`config.mk`:
```
export PLATFORM = ihp-sg13g2
export DESIGN_NAME = byte_sram_fifo_ctrl
export DESIGN_NICKNAME = d
export VERILOG_FILES = /design/src/rtl/sram_pkg.sv /design/src/rtl/byte_sram_fifo_ctrl.sv
export SDC_FILE = /design/constraint.sdc
export NUM_CORES = 1
export LEC_CHECK = 0
export BUFFER_PORTS_ARGS = -buffer_cell sg13g2_buf_2
export CAP_MARGIN = 25
export CORE_ASPECT_RATIO = 1.75
export CORE_UTILIZATION = 51
export CTS_CLUSTER_SIZE = 6
export DETAILED_ROUTE_END_ITERATION = 10
export GPL_ROUTABILITY_DRIVEN = 0
export PLACE_DENSITY = 0.78
export SLEW_MARGIN = 20
export SYNTH_ARGS = -nofsm -noshare
export SYNTH_HDL_FRONTEND = slang
export SYNTH_SLANG_ARGS = --single-unit
```
`constraint.sdc`:
```
create_clock -name sram_clk -period 1.39 [get_ports sram_clk]
set_clock_uncertainty 0.05 [all_clocks]
set_input_delay 0.139 -clock sram_clk [delete_from_list [all_inputs] [get_ports sram_clk]]
set_output_delay 0.139 -clock sram_clk [all_outputs]
set_load 0.05 [all_outputs]
```
`src/rtl/sram_pkg.sv`:
```
`default_nettype none
// ---------------------------------------------------------------------------
//  Package : sram_pkg
//  Shared types and constants for the byte-wide SRAM FIFO controller.
//  Rev 1.0 : initial release
// ---------------------------------------------------------------------------
package sram_pkg;

   localparam int ADDR_W     = 7;
   localparam int DATA_W     = 8;
   localparam int SRAM_DEPTH = 128;

   // Controller sequencing: one SRAM op per WRITE/READ cycle, CAPTURE
   // is the cycle in which the SRAM read data is presented.
   typedef enum logic [1:0] {
      IDLE    = 2'd0,
      WRITE   = 2'd1,
      READ    = 2'd2,
      CAPTURE = 2'd3
   } fifo_state_t;

   // Kind of the most recently issued SRAM operation.
   typedef enum logic {
      WR = 1'b0,
      RD = 1'b1
   } op_t;

endpackage : sram_pkg
`default_nettype wire

```
`src/rtl/byte_sram_fifo_ctrl.sv`:
```
`default_nettype none
// ---------------------------------------------------------------------------
//  Module  : byte_sram_fifo_ctrl
//  FIFO controller in front of a single-port byte SRAM. Writes and reads
//  share the one SRAM port; a one-entry output register holds the head
//  byte for the consumer.
//  Rev 1.0 : initial release
// ---------------------------------------------------------------------------
module byte_sram_fifo_ctrl
   import sram_pkg::*;
#(
   parameter int DEPTH = SRAM_DEPTH,
   parameter int DW    = DATA_W
)(
   input  logic                         sram_clk,
   input  logic                         sram_ares,
   input  logic                         push_valid,
   input  logic [DW-1:0]                push_data,
   output logic                         push_ready,
   output logic                         pop_valid,
   output logic [DW-1:0]                pop_data,
   input  logic                         pop_ready,
   output logic [$clog2(DEPTH+1)-1:0]   level,
   output logic                         full,
   output logic                         empty,
   output logic                         wr_enable,
   output logic                         rd_enable,
   output logic [$clog2(DEPTH)-1:0]     ram_index,
   output logic [DW-1:0]                sram_data_in,
   input  logic [DW-1:0]                sram_data_out
);

   localparam int                AW       = $clog2(DEPTH);
   localparam int                CNT_W    = $clog2(DEPTH + 1);
   localparam logic [CNT_W-1:0]  FULL_LVL = CNT_W'(DEPTH);

   // FSM and strobe registers
   fifo_state_t       state_q, state_d;
   logic              wr_enable_q, wr_enable_d;
   logic              rd_enable_q, rd_enable_d;

   // Datapath registers
   logic [AW-1:0]     wr_ptr_q, wr_ptr_d;
   logic [AW-1:0]     rd_ptr_q, rd_ptr_d;
   logic [CNT_W-1:0]  mem_cnt_q, mem_cnt_d;
   logic              out_valid_q, out_valid_d;
   logic [DW-1:0]     out_data_q, out_data_d;
   op_t               last_op_q, last_op_d;
   logic [AW-1:0]     ram_index_q, ram_index_d;
   logic [DW-1:0]     sram_data_in_q, sram_data_in_d;

   // Decoded status
   logic              w_in_write;
   logic              w_rd_busy;
   logic              w_rd_eligible;
   logic              w_push_ready;
   logic              w_push_hs;
   logic              w_pop_hs;
   logic              w_rd_issue;
   logic [CNT_W-1:0]  w_level;

   // Occupancy counts every byte the controller owns: stored in SRAM,
   // being written, being read back, or waiting in the output register.
   assign w_in_write    = (state_q == WRITE);
   assign w_rd_busy     = (state_q == READ) || (state_q == CAPTURE);
   assign w_level       = mem_cnt_q + CNT_W'(w_in_write) + CNT_W'(w_rd_busy)
                          + CNT_W'(out_valid_q);
   assign w_rd_eligible = (mem_cnt_q != '0) && !out_valid_q && !w_rd_busy;
   // A pending read that lost the last arbitration round wins this one.
   assign w_push_ready  = !sram_ares && (w_level < FULL_LVL) && (state_q != READ)
                          && !(w_rd_eligible && (last_op_q == WR));
   assign w_push_hs     = push_valid && w_push_ready;
   assign w_pop_hs      = out_valid_q && pop_ready;
   assign w_rd_issue    = w_rd_eligible && !w_push_hs;

   // State register and registered SRAM strobes
   always_ff @(posedge sram_clk) begin
      if (sram_ares) begin
         state_q     <= IDLE;
         wr_enable_q <= 1'b0;
         rd_enable_q <= 1'b0;
      end else begin
         state_q     <= state_d;
         wr_enable_q <= wr_enable_d;
         rd_enable_q <= rd_enable_d;
      end
   end

   // Next-state: a push takes the port, a READ always settles in CAPTURE
   always_comb begin
      state_d = IDLE;
      if (state_q == READ) begin
         state_d = CAPTURE;
      end else if (w_push_hs) begin
         state_d = WRITE;
      end else if (w_rd_eligible) begin
         state_d = READ;
      end else begin
         state_d = IDLE;
      end
   end

   // Strobe decode from the next state so the strobes leave a flop
   always_comb begin
      wr_enable_d = 1'b0;
      rd_enable_d = 1'b0;
      case (state_d)
         WRITE:   wr_enable_d = 1'b1;
         READ:    rd_enable_d = 1'b1;
         default: begin
            wr_enable_d = 1'b0;
            rd_enable_d = 1'b0;
         end
      endcase
   end

   // Datapath next values: pointers, SRAM address/data, count, output reg
   always_comb begin
      wr_ptr_d       = wr_ptr_q;
      rd_ptr_d       = rd_ptr_q;
      last_op_d      = last_op_q;
      ram_index_d    = ram_index_q;
      sram_data_in_d = sram_data_in_q;
      out_valid_d    = out_valid_q;
      out_data_d     = out_data_q;
      // A finished write and a newly issued read can coincide and cancel.
      mem_cnt_d      = mem_cnt_q + CNT_W'(w_in_write) - CNT_W'(w_rd_issue);

      if (w_push_hs) begin
         ram_index_d    = wr_ptr_q;
         sram_data_in_d = push_data;
         wr_ptr_d       = wr_ptr_q + 1'b1;
         last_op_d      = WR;
      end else if (w_rd_issue) begin
         ram_index_d    = rd_ptr_q;
         rd_ptr_d       = rd_ptr_q + 1'b1;
         last_op_d      = RD;
      end

      // Reads are only issued with the output register empty, so the
      // capture and a pop never collide.
      if (state_q == CAPTURE) begin
         out_valid_d = 1'b1;
         out_data_d  = sram_data_out;
      end else if (w_pop_hs) begin
         out_valid_d = 1'b0;
      end
   end

   // Datapath registers; reset abandons any in-flight SRAM operation
   always_ff @(posedge sram_clk) begin
      if (sram_ares) begin
         wr_ptr_q       <= '0;
         rd_ptr_q       <= '0;
         mem_cnt_q      <= '0;
         out_valid_q    <= 1'b0;
         out_data_q     <= '0;
         last_op_q      <= RD;
         ram_index_q    <= '0;
         sram_data_in_q <= '0;
      end else begin
         wr_ptr_q       <= wr_ptr_d;
         rd_ptr_q       <= rd_ptr_d;
         mem_cnt_q      <= mem_cnt_d;
         out_valid_q    <= out_valid_d;
         out_data_q     <= out_data_d;
         last_op_q      <= last_op_d;
         ram_index_q    <= ram_index_d;
         sram_data_in_q <= sram_data_in_d;
      end
   end

   assign push_ready   = w_push_ready;
   assign pop_valid    = out_valid_q;
   assign pop_data     = out_data_q;
   assign level        = w_level;
   assign full         = (w_level == FULL_LVL);
   assign empty        = (w_level == '0);
   assign wr_enable    = wr_enable_q;
   assign rd_enable    = rd_enable_q;
   assign ram_index    = ram_index_q;
   assign sram_data_in = sram_data_in_q;

endmodule : byte_sram_fifo_ctrl
`default_nettype wire

```
## After elaboration in Yosys (flattened, before gate mapping)

Index checks and enable logic that the tools add are counted.

- Flip-flop bits (word level): 51
- Input port bits: 20
- Output and inout port bits: 37

- Add/sub/neg operators: 6
- $lt $le $gt $ge: 1
- Equal/unequal tests: 7
- Muxes and demuxes: 11
- Bitwise operators: 2
- Reductions and logical operators: 20

Operator list:

| operator | number |
|---|---|
| 8-bit by 1-bit adder with 8-bit output | 3 |
| 7-bit by 1-bit adder with 7-bit output, second input constant | 2 |
| 7-bit 2-to-1 mux | 2 |
| 1-bit logical AND | 9 |
| 8-bit == test, second input constant | 1 |
| 8-bit logical NOT | 1 |
| 8-bit < comparator, second input constant | 1 |
| 8-bit nonzero test | 1 |
| 8-bit by 1-bit subtractor with 8-bit output | 1 |
| 2-bit == test, second input constant | 3 |
| 1-bit 2-to-1 mux | 6 |
| 2-bit 2-to-1 mux | 3 |
| 1-bit logical NOT | 5 |
| 2-bit by 1-bit == test with 1-bit output, second input constant | 2 |
| 2-bit nonzero test | 2 |
| 2-bit inequality test, second input constant | 1 |
| 1-bit NOT | 2 |
| 2-bit AND reduction | 1 |
| 1-bit logical OR | 1 |

## Longest topological paths before layout

Gate-level depths: netlist (run 1).

- Depth after elaboration: 13
- Mapped depth: 11
- Gate-level depth less buffers: 7

## Worst setup path after synthesis (run 1)

OpenSTA, ideal clock, no wires.

- Path type: flip-flop to output port
- Start point: register out_valid_q, in the netlist pop_valid
- End point: output port empty
- Arrival time: 1,771 ps
- Data required time: 1,201 ps
- Setup slack: -570 ps
- Cell stages (with the launch flop): 7
- Buffers on the path: 0
- Cell sequence: dfrbpq_1 inv_1 a21oi_1 a21oi_2 nor2_1 inv_1 nor3_1

- Longest elaborated chain between the ends: 2

Ends and longest elaborated chain:

| item | line | text |
|---|---|---|
| start, declared | byte_sram_fifo_ctrl.sv:46 | `logic out_valid_q, out_valid_d;` |
| start signal, assigned | byte_sram_fifo_ctrl.sv:165 | `out_valid_q <= out_valid_d;` |
| 8-bit by 1-bit adder with 8-bit output | byte_sram_fifo_ctrl.sv:67 | `+ CNT_W'(out_valid_q);` |
| via level[7] | byte_sram_fifo_ctrl.sv:23 | `output logic [$clog2(DEPTH+1)-1:0] level,` |
| 8-bit logical NOT | byte_sram_fifo_ctrl.sv:178 | `assign empty = (w_level == '0);` |
| end, declared | byte_sram_fifo_ctrl.sv:25 | `output logic empty,` |

The timed path passes the listed nets, and every way through them passes these cells.

## Final worst setup path (run 1)

- Start point: register mem_cnt_q[0]
- End point: register sram_data_in_q[5], in the netlist sram_data_in[5]

- Longest elaborated chain between the ends: 8
- Elaborated cells on any way between the ends: 13
- Classes of those cells: add/sub: 3; order compare: 1; reduce/logical: 9

Ends and longest elaborated chain:

| item | line | text |
|---|---|---|
| start, declared | byte_sram_fifo_ctrl.sv:45 | `logic [CNT_W-1:0] mem_cnt_q, mem_cnt_d;` |
| start signal, assigned | byte_sram_fifo_ctrl.sv:164 | `mem_cnt_q <= mem_cnt_d;` |
| 8-bit by 1-bit adder with 8-bit output (2 in series) | byte_sram_fifo_ctrl.sv:66 | `assign w_level = mem_cnt_q + CNT_W'(w_in_write) + CNT_W'(w_rd_busy)` |
| 8-bit by 1-bit adder with 8-bit output | byte_sram_fifo_ctrl.sv:67 |  |
| 8-bit < comparator | byte_sram_fifo_ctrl.sv:70 | `assign w_push_ready = !sram_ares && (w_level < FULL_LVL) && (state_q != READ)` |
| 1-bit logical AND (2 in series) | byte_sram_fifo_ctrl.sv:70 |  |
| 1-bit logical AND * | byte_sram_fifo_ctrl.sv:71 | `&& !(w_rd_eligible && (last_op_q == WR));` |
| 1-bit logical AND * | byte_sram_fifo_ctrl.sv:72 | `assign w_push_hs = push_valid && w_push_ready;` |
| end signal, assigned | byte_sram_fifo_ctrl.sv:169 | `sram_data_in_q <= sram_data_in_d;` |
| end, declared | byte_sram_fifo_ctrl.sv:50 | `logic [DW-1:0] sram_data_in_q, sram_data_in_d;` |

Mark *: on every way between the ends. The rest lies on a longest branch, timed or not.
A chain may end at the register's enable or synchronous reset.

==> results of run 1 <==
state kept, by name (all words and copies together) (netlist names), 2 cells and up:
register	flops
sram_data_in	8
state_q	2
wr_ptr_q	7
pop_data	8
ram_index	7
mem_cnt_q	8
rd_ptr_q	7
power by group through the flow:
stage | Sequential [W] | Clock (W) | Combinational (W)
final | 0.00246 | 0.000605 | 0.00283
after CTS | 0.00246 | 0.000614 | 0.00254
after global routing | 0.00247 | 0.000675 | 0.00302
after detailed placement | 0.00247 | 0 | 0.00230
after global placement | 0.00246 | 0 | 0.00226
after floorplan | 0.00266 | 0 | 0.00143
placed cells by master, fill, tap and decap left out, drive strengths merged, types with 9 or more instances in the layout:
cell,instances
buf,168
dfrbpq,51
nor2b,10
nand2,49
nand3,12
a21oi,30
tiehi,51
nor4,9
inv,17
nor3,25
mux2,19
nor2,42
o21ai,15
layout make-up:
type	instances	share of cell area [%]
clock buffer	11	1.92
clock inverter	5	0.361
inverter	12	1.13
multi-input combinational	261	36.5
sequential	51	33.3
tie	51	4.91
timing repair buffer	160	21.9
what timing repair did:
item	4_1_cts	5_1_grt
cloned	0	0
pin swaps	22	28
setup endpoints to repair	42	50
setup buffers	19	9
hold buffers	0	3
gates resized for setup	44	42
endpoints found under the hold margin	0	3
final timing paths:
check | startpoint | endpoint | slack [ns] | depth (start not counted)
min | sram_data_out[1] | pop_data[1]$_SDFFE_PP0P_ | 0.02 | 3
min reg2reg | sram_data_in[7]$_SDFFE_PP0P_ | sram_data_in[7]$_SDFFE_PP0P_ | 0.25 | 2
max | mem_cnt_q[0]$_SDFF_PP0_ | sram_data_in[5]$_SDFFE_PP0P_ | -0.13 | 10
max reg2reg | mem_cnt_q[0]$_SDFF_PP0_ | sram_data_in[5]$_SDFFE_PP0P_ | -0.13 | 10
routing by layer:
metal	wire, microns	vias up	track usage [%]	part of all wire, %
Metal4	905	0	0.370	7.5
Metal2	7280	1313	25.9	60
Metal5	0	-	0	0
Metal3	3860	115	10.1	32
Metal1	-	1584	-	-
synthesized netlist by cell type (2+ instances only):
cell | number | area share [%]
dfrbpq_1 | 51 | 46
xor2_1 | 2 | 0.54
a21oi_1 | 29 | 4.9
a221oi_1 | 5 | 1.4
and2_1 | 4 | 0.68
nand3b_1 | 2 | 0.47
o21ai_1 | 15 | 2.5
nand2_1 | 49 | 6.6
and3_1 | 3 | 0.71
nand4_1 | 8 | 1.6
buf_2 | 2 | 0.34
buf_4 | 3 | 0.81
or3_1 | 2 | 0.47
nor3_1 | 25 | 4.2
a21o_1 | 3 | 0.71
xnor2_1 | 8 | 2.2
or2_1 | 6 | 1.0
nor2_1 | 42 | 5.7
nand2b_1 | 4 | 0.68
inv_1 | 11 | 1.1
nand3_1 | 12 | 2.0
nor4_1 | 9 | 1.8
buf_8 | 2 | 0.88
mux2_1 | 19 | 6.4
buf_1 | 14 | 1.9
nor2b_1 | 10 | 1.7
through the flow:
stage	hold slack [ns]	cells	TNS, ns	util (%)	area [sq um]
6_report	0.0213	551	-2.61	73.8	7540
3_5_place_dp	0.242	508	-1.71	64.9	6640
4_1_cts	0.00817	542	-2.14	70.6	7220
5_1_grt	0.000421	551	-5.86	73.8	7540
3_3_place_gp	0.235	508	-0.430	64.9	6640
2_1_floorplan	0.195	397	-0.295	-	5770
cells by family (layout without fill, tap and decap cells):
logic type	after synthesis	count (layout)	synth area share (%)
xor+xnor	10	10	2.70
simple gates	178	178	28.2
mux	19	19	6.41
buf+inv	34	188	6.08
other cells	1	51	0.135
compound gates	54	54	9.96
flops	51	51	46.5
worst max-delay path, delay by kind of cell, from the launching register on:
family | cells | cell delay (ns)
compound gates | 3 | 0.32
buf+inv | 4 | 0.36
flops | 1 | 0.21
simple gates | 3 | 0.45
==> flow_summary.toml, run 1 <==
[worst_setup_path]
cp-start-kind = "register"
end_kind = "register"
crit_path_cell_trace = "buf_1 -> nor4_2 -> a21o_1 -> o21ai_1 -> or3_2 -> buf_2 -> buf_8 -> buf_16 -> nand2_1 -> a21oi_1"
crit_arrival_ns = 1.58
cpPeakStageDelay_ns = 0.24
critPathKind = "register to register"
required_ns = 1.45
worst_path_max_delay_cell = "or3_2"
path_max_fanout = 6

[clock_tree]
htreeDepth = 3
clk-insertion-delay-late_ns = 0.24
numCtsBuffers = 9
ctsRootBufferMaster = "buf_4"
clkSlewWorstSetupHoldPaths_ns = 0.05
cts.sinks = 51
cts_max_path_buffers = 2
cts_tree = "built"

[floorplanning]
rows = 35
initial_core_util_pct = 52.6
core_area_sq_mm = 0.0102
fp.dieW_microns = 113
die_area_sq_mm = 0.0192
tap_cells = 0
die_h_microns = 171
io_pins = 57

[cells_and_area]
n_antenna_cell = 0
area_growth_pct = 40.4
regArea_sq_mm = 0.00251
fill_cells = 449
nets = 566
layout-drive-gt1-share_pct = 26.0
multi_input_area_sq_mm = 0.00275

[sta]
finalSetupViolCount = 39
drv_fanout = 0
worst_pin_slew_ns = 0.228
finalCriticalPeriod_ns = 1.52
fin_ws_ns = -0.130
fin_crit_sh_pct = 109
drv_slew = 0
hold_viol = 0
timing.slew.headroom_pct = 90.9
max_clock_freq_mhz = 658
rsz0062_at_grt = "true"

[global_routing]
grt_pass1_vias = 2884
grt-ovfl-total = 0
grt_max_degree = 9
grt_pass1_wl_mm = 18.4
grt_usage_pct = 8.60
antenna_found_initial = 0

[hold_path]
holdCritPathClass = "primary input to register"

[yosys]
yosysWarnings = 1
syn-cell-area_sq_mm = 0.00537
avgSynthCellArea_sq_um = 15.5
syn_inst = 347
ys_seq_area_share_pct = 46.5
synth_ff_type = "dfrbpq_1"
synth-seq-cells = 51
ys_types = 33

[pwr]
pwr-share-seq_pct = 41.7
comb_power_share_pct = 48.1
total_power_w = 0.00589
p_int_w = 0.00388
leakagePower_nw = 223
switching_power_w = 0.00202
ir_worst_vdd_uv = 8140
pwr-share-clk_pct = 10.3
swShare_pct = 34.2
cellPowerDensity_mw_per_mm2 = 781

[route]
vias = 3012
ant_nets = 0
wl_per_cell_microns = 21.9
drt_iter0_markers = 195
drt-total-wl_mm = 12.0
drc_errors = 0
drtPass1Iterations = 4
viasPerCell = 5.47

[placement]
hpwl_mm = 8.99
io_buffers = 56
pre_cts_ws_ns = -0.108

[status]
status = "complete, but fails checks"
violations = "setup timing"

[job]
max-cap-violations = 0
(Power assumes the default switching activity.)
==> run 2: changes to the inputs <==
- REMOVE_ABC_BUFFERS: not set -> 1
==> flow_summary.toml, run 2 (synthesized netlist as in run 1, its figures left out) <==
[clock_tree]
htreeDepth = 3
cts_tree = "built"
cts.sinks = 51
clkSlewWorstSetupHoldPaths_ns = 0.05
ctsRootBufferMaster = "buf_4"
cts_max_path_buffers = 2
numCtsBuffers = 9
clk-insertion-delay-late_ns = 0.23

[cells_and_area]
n_antenna_cell = 0
final_cell_mix = "69 x buf_1, 60 x buf_2, 51 x tiehi"
layout_commonest_cell = "buf_1"
final_core_util_pct = 79.7
layout-drive-gt1-share_pct = 35.0
area_growth_pct = 51.7
nets = 574

[route]
metal2_length_mm = 7.72
wl_per_cell_microns = 24.7
metal3_length_mm = 4.57
ant_nets = 0
drt-total-wl_mm = 13.7
wl_metal4_mm = 1.44
drc_errors = 0
viasPerCell = 5.84
drtPass1Iterations = 4
vias = 3251
drt_iter0_markers = 289

[worst_setup_path]
r2r_cells = 11
required_ns = 1.45
path_max_fanout = 8
cp-start-kind = "register"
critPathKind = "register to register"
rr_endpoint = "wr_ptr_q[2]$_SDFFE_PP0P_"
ff2ff_setup_slack_ns = -0.26
end_kind = "register"
crit_arrival_ns = 1.71
r2r_start = "mem_cnt_q[3]$_SDFF_PP0_"

[pwr]
ir_worst_vdd_uv = 7240
leakagePower_nw = 207
cellPowerDensity_mw_per_mm2 = 815

[sta]
tns_ns = -7.53
fin_ws_ns = -0.265
rsz0062_at_grt = "true"
fin_crit_sh_pct = 119
holdWs_ns = 0.0246
timing.slew.headroom_pct = 89.0
max_clock_freq_mhz = 604
worst_pin_slew_ns = 0.275
finalSetupViolCount = 49
hold_viol = 0
finalCriticalPeriod_ns = 1.65
drv_slew = 0
drv_fanout = 0

[floorplanning]
core_area_sq_mm = 0.0102
fp.dieW_microns = 113
rows = 35
io_pins = 57
die_h_microns = 171
die_area_sq_mm = 0.0192
initial_core_util_pct = 52.6
tap_cells = 0

[hold_path]
hp-start = "push_data[3]"
holdCritPathClass = "primary input to register"
whs_path_depth = 3
min_to = "sram_data_in[3]$_SDFFE_PP0P_"

[status]
violations = "setup timing"
status = "complete, but fails checks"

[placement]
hpwl_mm = 9.09
pre_cts_ws_ns = -0.128
io_buffers = 56

[global_routing]
grt_usage_pct = 9.11
grt_max_degree = 9
grt_pass1_wl_mm = 19.6
grt-ovfl-total = 0
grt_pass1_vias = 3051
antenna_found_initial = 0

[job]
max-cap-violations = 0
run 2: per-layer routing:
metal	vias up	share of wire [%]	GRT usage (%)
Metal1	1605	-	-
Metal5	-	0.095	0
Metal4	2	10	1.01
Metal3	179	33	10.9
Metal2	1465	56	26.4
run 2: where the power goes:
| part | switching [W] | internal (W) | total (W) |
|---|---|---|---|
| registers | 0.000142 | 0.00234 | 0.00248 |
| logic | 0.00181 | 0.00177 | 0.00359 |
| clock network | 0.000329 | 0.000250 | 0.000579 |
| total | 0.00228 | 0.00436 | 0.00665 |
run 2: how the worst max path moves through the flow:
| stage | start | endpoint | cells after the start |
|---|---|---|---|
| detailed placement | state_q[1]$_SDFF_PP0_ | sram_data_in[2]$_SDFFE_PP0P_ | 7 |
| floorplan | pop_valid$_SDFFE_PP0P_ | empty | 6 |
| global route | mem_cnt_q[2]$_SDFF_PP0_ | push_ready | 8 |
| CTS | state_q[1]$_SDFF_PP0_ | mem_cnt_q[5]$_SDFF_PP0_ | 8 |
| finish | mem_cnt_q[3]$_SDFF_PP0_ | wr_ptr_q[2]$_SDFFE_PP0P_ | 11 |
| global placement | mem_cnt_q[0]$_SDFF_PP0_ | sram_data_in[1]$_SDFFE_PP0P_ | 7 |
run 2: worst max-delay path, cell delays in order, from the launching register on:
cell and delay [ns]:
dfrbpq_2 0.22, nand3_1 0.16, buf_1 0.12, nor2_2 0.09
a21oi_2 0.11, buf_1 0.09, buf_1 0.06, or3_2 0.25
inv_8 0.08, buf_1 0.09, nand4_1 0.11, a21oi_1 0.09
run 2: area by class of cell:
| type | count | area (sq um) |
|---|---|---|
| clock buffers | 9 | 131 |
| repair buffers | 168 | 2070 |
| inverters | 12 | 85.3 |
| clock inverters | 5 | 27.2 |
| fillers | 371 | 2070 |
| tie cells | 51 | 370 |
| flip-flops and latches | 51 | 2510 |
| multi-input cells | 261 | 2960 |
run 2: timing repair:
| action | in CTS | in global routing |
|---|---|---|
| setup buffers | 23 | 26 |
| pin swaps | 54 | 45 |
| hold buffers | 0 | 2 |
| endpoints found under the hold margin | 0 | 2 |
| gates resized for setup | 100 | 62 |
| setup endpoints to repair | 44 | 52 |
run 2: stage by stage:
stage / total power [W] / std cells / instance area, sq um
3_3_place_gp: 0.00481 / 504 / 6640
6_report: 0.00665 / 557 / 8150
2_1_floorplan: 0.00392 / 375 / 5480
4_1_cts: 0.00611 / 538 / 7590
3_5_place_dp: 0.00487 / 504 / 6640
5_1_grt: 0.00693 / 557 / 8150
==> run 3: changes to the inputs <==
- CORE_MARGIN: not set -> 25
==> flow_summary.toml, run 3 (synthesized netlist as in run 1, its figures left out) <==
[route]
drc_errors = 0
drt_iter0_markers = 269
ant_nets = 0
wl_per_cell_microns = 24.0
wl_metal4_mm = 1.25
vias = 3202
metal3_length_mm = 4.62
viasPerCell = 5.73
top_layer = "Metal5"
drtPass1Iterations = 4
drt-total-wl_mm = 13.4
metal2_length_mm = 7.53

[sta]
timing.slew.headroom_pct = 91.6
hold_viol = 0
fin_crit_sh_pct = 114
drv_fanout = 0
worst_pin_slew_ns = 0.211
drv_slew = 0
holdWs_ns = 0.0248
finalCriticalPeriod_ns = 1.58
max_clock_freq_mhz = 633
rsz0062_at_grt = "true"
fin_ws_ns = -0.190
tns_ns = -5.87
finalSetupViolCount = 49

[clock_tree]
cts_tree = "built"
htreeDepth = 3
numCtsBuffers = 9
cts_max_path_buffers = 2
clk-insertion-delay-late_ns = 0.23
ctsRootBufferMaster = "buf_4"
cts.sinks = 51
hold_buffers = 0
clkSlewWorstSetupHoldPaths_ns = 0.05

[status]
status = "complete, but fails checks"
violations = "setup timing"

[floorplanning]
tap_cells = 0
rows = 35
die_area_sq_mm = 0.0237
die_h_microns = 186
core_area_sq_mm = 0.0102
initial_core_util_pct = 52.9
io_pins = 57
fp.dieW_microns = 128

[worst_setup_path]
path_max_fanout = 5
crit_buf_inv = 2
crit_path_cell_trace = "o21ai_1 -> a21o_2 -> buf_1 -> o21ai_1 -> nand4_1 -> buf_4 -> a221oi_1 -> mux2_1"
cpLargestDelayFamily = "compound AO/OA/AOI/OAI gates"
crit_path_end = "mem_cnt_q[3]$_SDFF_PP0_"
required_ns = 1.46
r2r_start = "mem_cnt_q[0]$_SDFF_PP0_"
crit_start = "mem_cnt_q[0]$_SDFF_PP0_"
critPathKind = "register to register"
ff2ff_setup_slack_ns = -0.19
rr_endpoint = "mem_cnt_q[3]$_SDFF_PP0_"
r2r_cells = 8
worst_path_max_delay_cell = "dfrbpq_2"
cp-start-kind = "register"
worst-path-stages = 8
cp_common_cell = "o21ai_1"
cpPeakStageDelay_ns = 0.22
end_kind = "register"
crit_arrival_ns = 1.65

[global_routing]
grt_usage_pct = 7.18
antenna_found_initial = 0
grt_pass1_wl_mm = 18.9
grt_max_degree = 9
grt_pass1_vias = 3001
grt-ovfl-total = 0

[cells_and_area]
area_growth_pct = 45.4
n_antenna_cell = 0
layout-drive-gt1-share_pct = 28.6
final_cell_mix = "70 x buf_2, 68 x buf_1, 51 x tiehi"
layout_commonest_cell = "buf_2"
fin_cells = 559
nets = 576
design_area_sq_mm = 0.00781

[job]
max-cap-violations = 0

[pwr]
cellPowerDensity_mw_per_mm2 = 815
leakagePower_nw = 212
total_power_w = 0.00637
ir_worst_vdd_uv = 7110

[placement]
io_buffers = 56
dp_cells = 510
place_area_sq_mm = 0.00664
hpwl_mm = 9.32

[hold_path]
holdCritPathClass = "primary input to register"
==> run 3: cell types whose count changed in the layout (fill, tap and decap cells not counted), sizes merged <==
cell         change
buf              +4
dlygate4sd3      -2
==> run 3: how the worst min path moves through the flow <==
| stage | end | from | cells after the start |
|---|---|---|---|
| 4_1_cts | sram_data_in[6]$_SDFFE_PP0P_ | push_data[6] | 3 |
| 3_3_place_gp | pop_data[1]$_SDFFE_PP0P_ | pop_data[1]$_SDFFE_PP0P_ | 2 |
| 5_1_grt | pop_data[4]$_SDFFE_PP0P_ | sram_data_out[4] | 3 |
| 2_1_floorplan | pop_data[0]$_SDFFE_PP0P_ | sram_ares | 1 |
| 3_5_place_dp | pop_data[7]$_SDFFE_PP0P_ | pop_data[7]$_SDFFE_PP0P_ | 2 |
| 6_report | sram_data_in[1]$_SDFFE_PP0P_ | push_data[1] | 3 |
==> run 3: timing repair <==
item                       4_1_cts  5_1_grt
gates resized for setup         55       64
pin swaps                       21       35
setup buffers                   26       26
setup endpoints to repair       44       52
==> run 3: worst min-delay path: cells and delay by family <==
family,cells,cell delay (ns)
simple gates,1,0.03
compound gates,1,0.05
buf+inv,1,0.06
==> run 3: power breakdown <==
group	switching [W]	internal, W
logic	0.00172	0.00160
clock network	0.000330	0.000250
registers	0.000122	0.00234
==> run 3: final cells by class <==
type,count,area [sq um]
Timing Repair Buffer,170,1910
Multi-Input combinational cell,261,2780
Tie cell,51,370
Fill cell,410,2350
Clock buffer,9,131
Sequential cell,51,2510
Inverter,12,85.3
Clock inverter,5,27.2
==> run 3: routing by layer <==
layer / vias to the layer above / GRT usage [%]
Metal1: 1609 / -
Metal2: 1420 / 20.6
Metal3: 169 / 9.17
Metal4: 4 / 0.337
Metal5: - / 0
==> run 3: metrics by stage <==
| step | utilization (%) | worst slack, ns |
|---|---|---|
| floorplan | - | -0.570 |
| global placement | 65.3 | -0.138 |
| detailed placement | 65.3 | -0.206 |
| CTS | 71.5 | -0.138 |
| global route | 76.9 | -0.299 |
| finish | 76.9 | -0.190 |
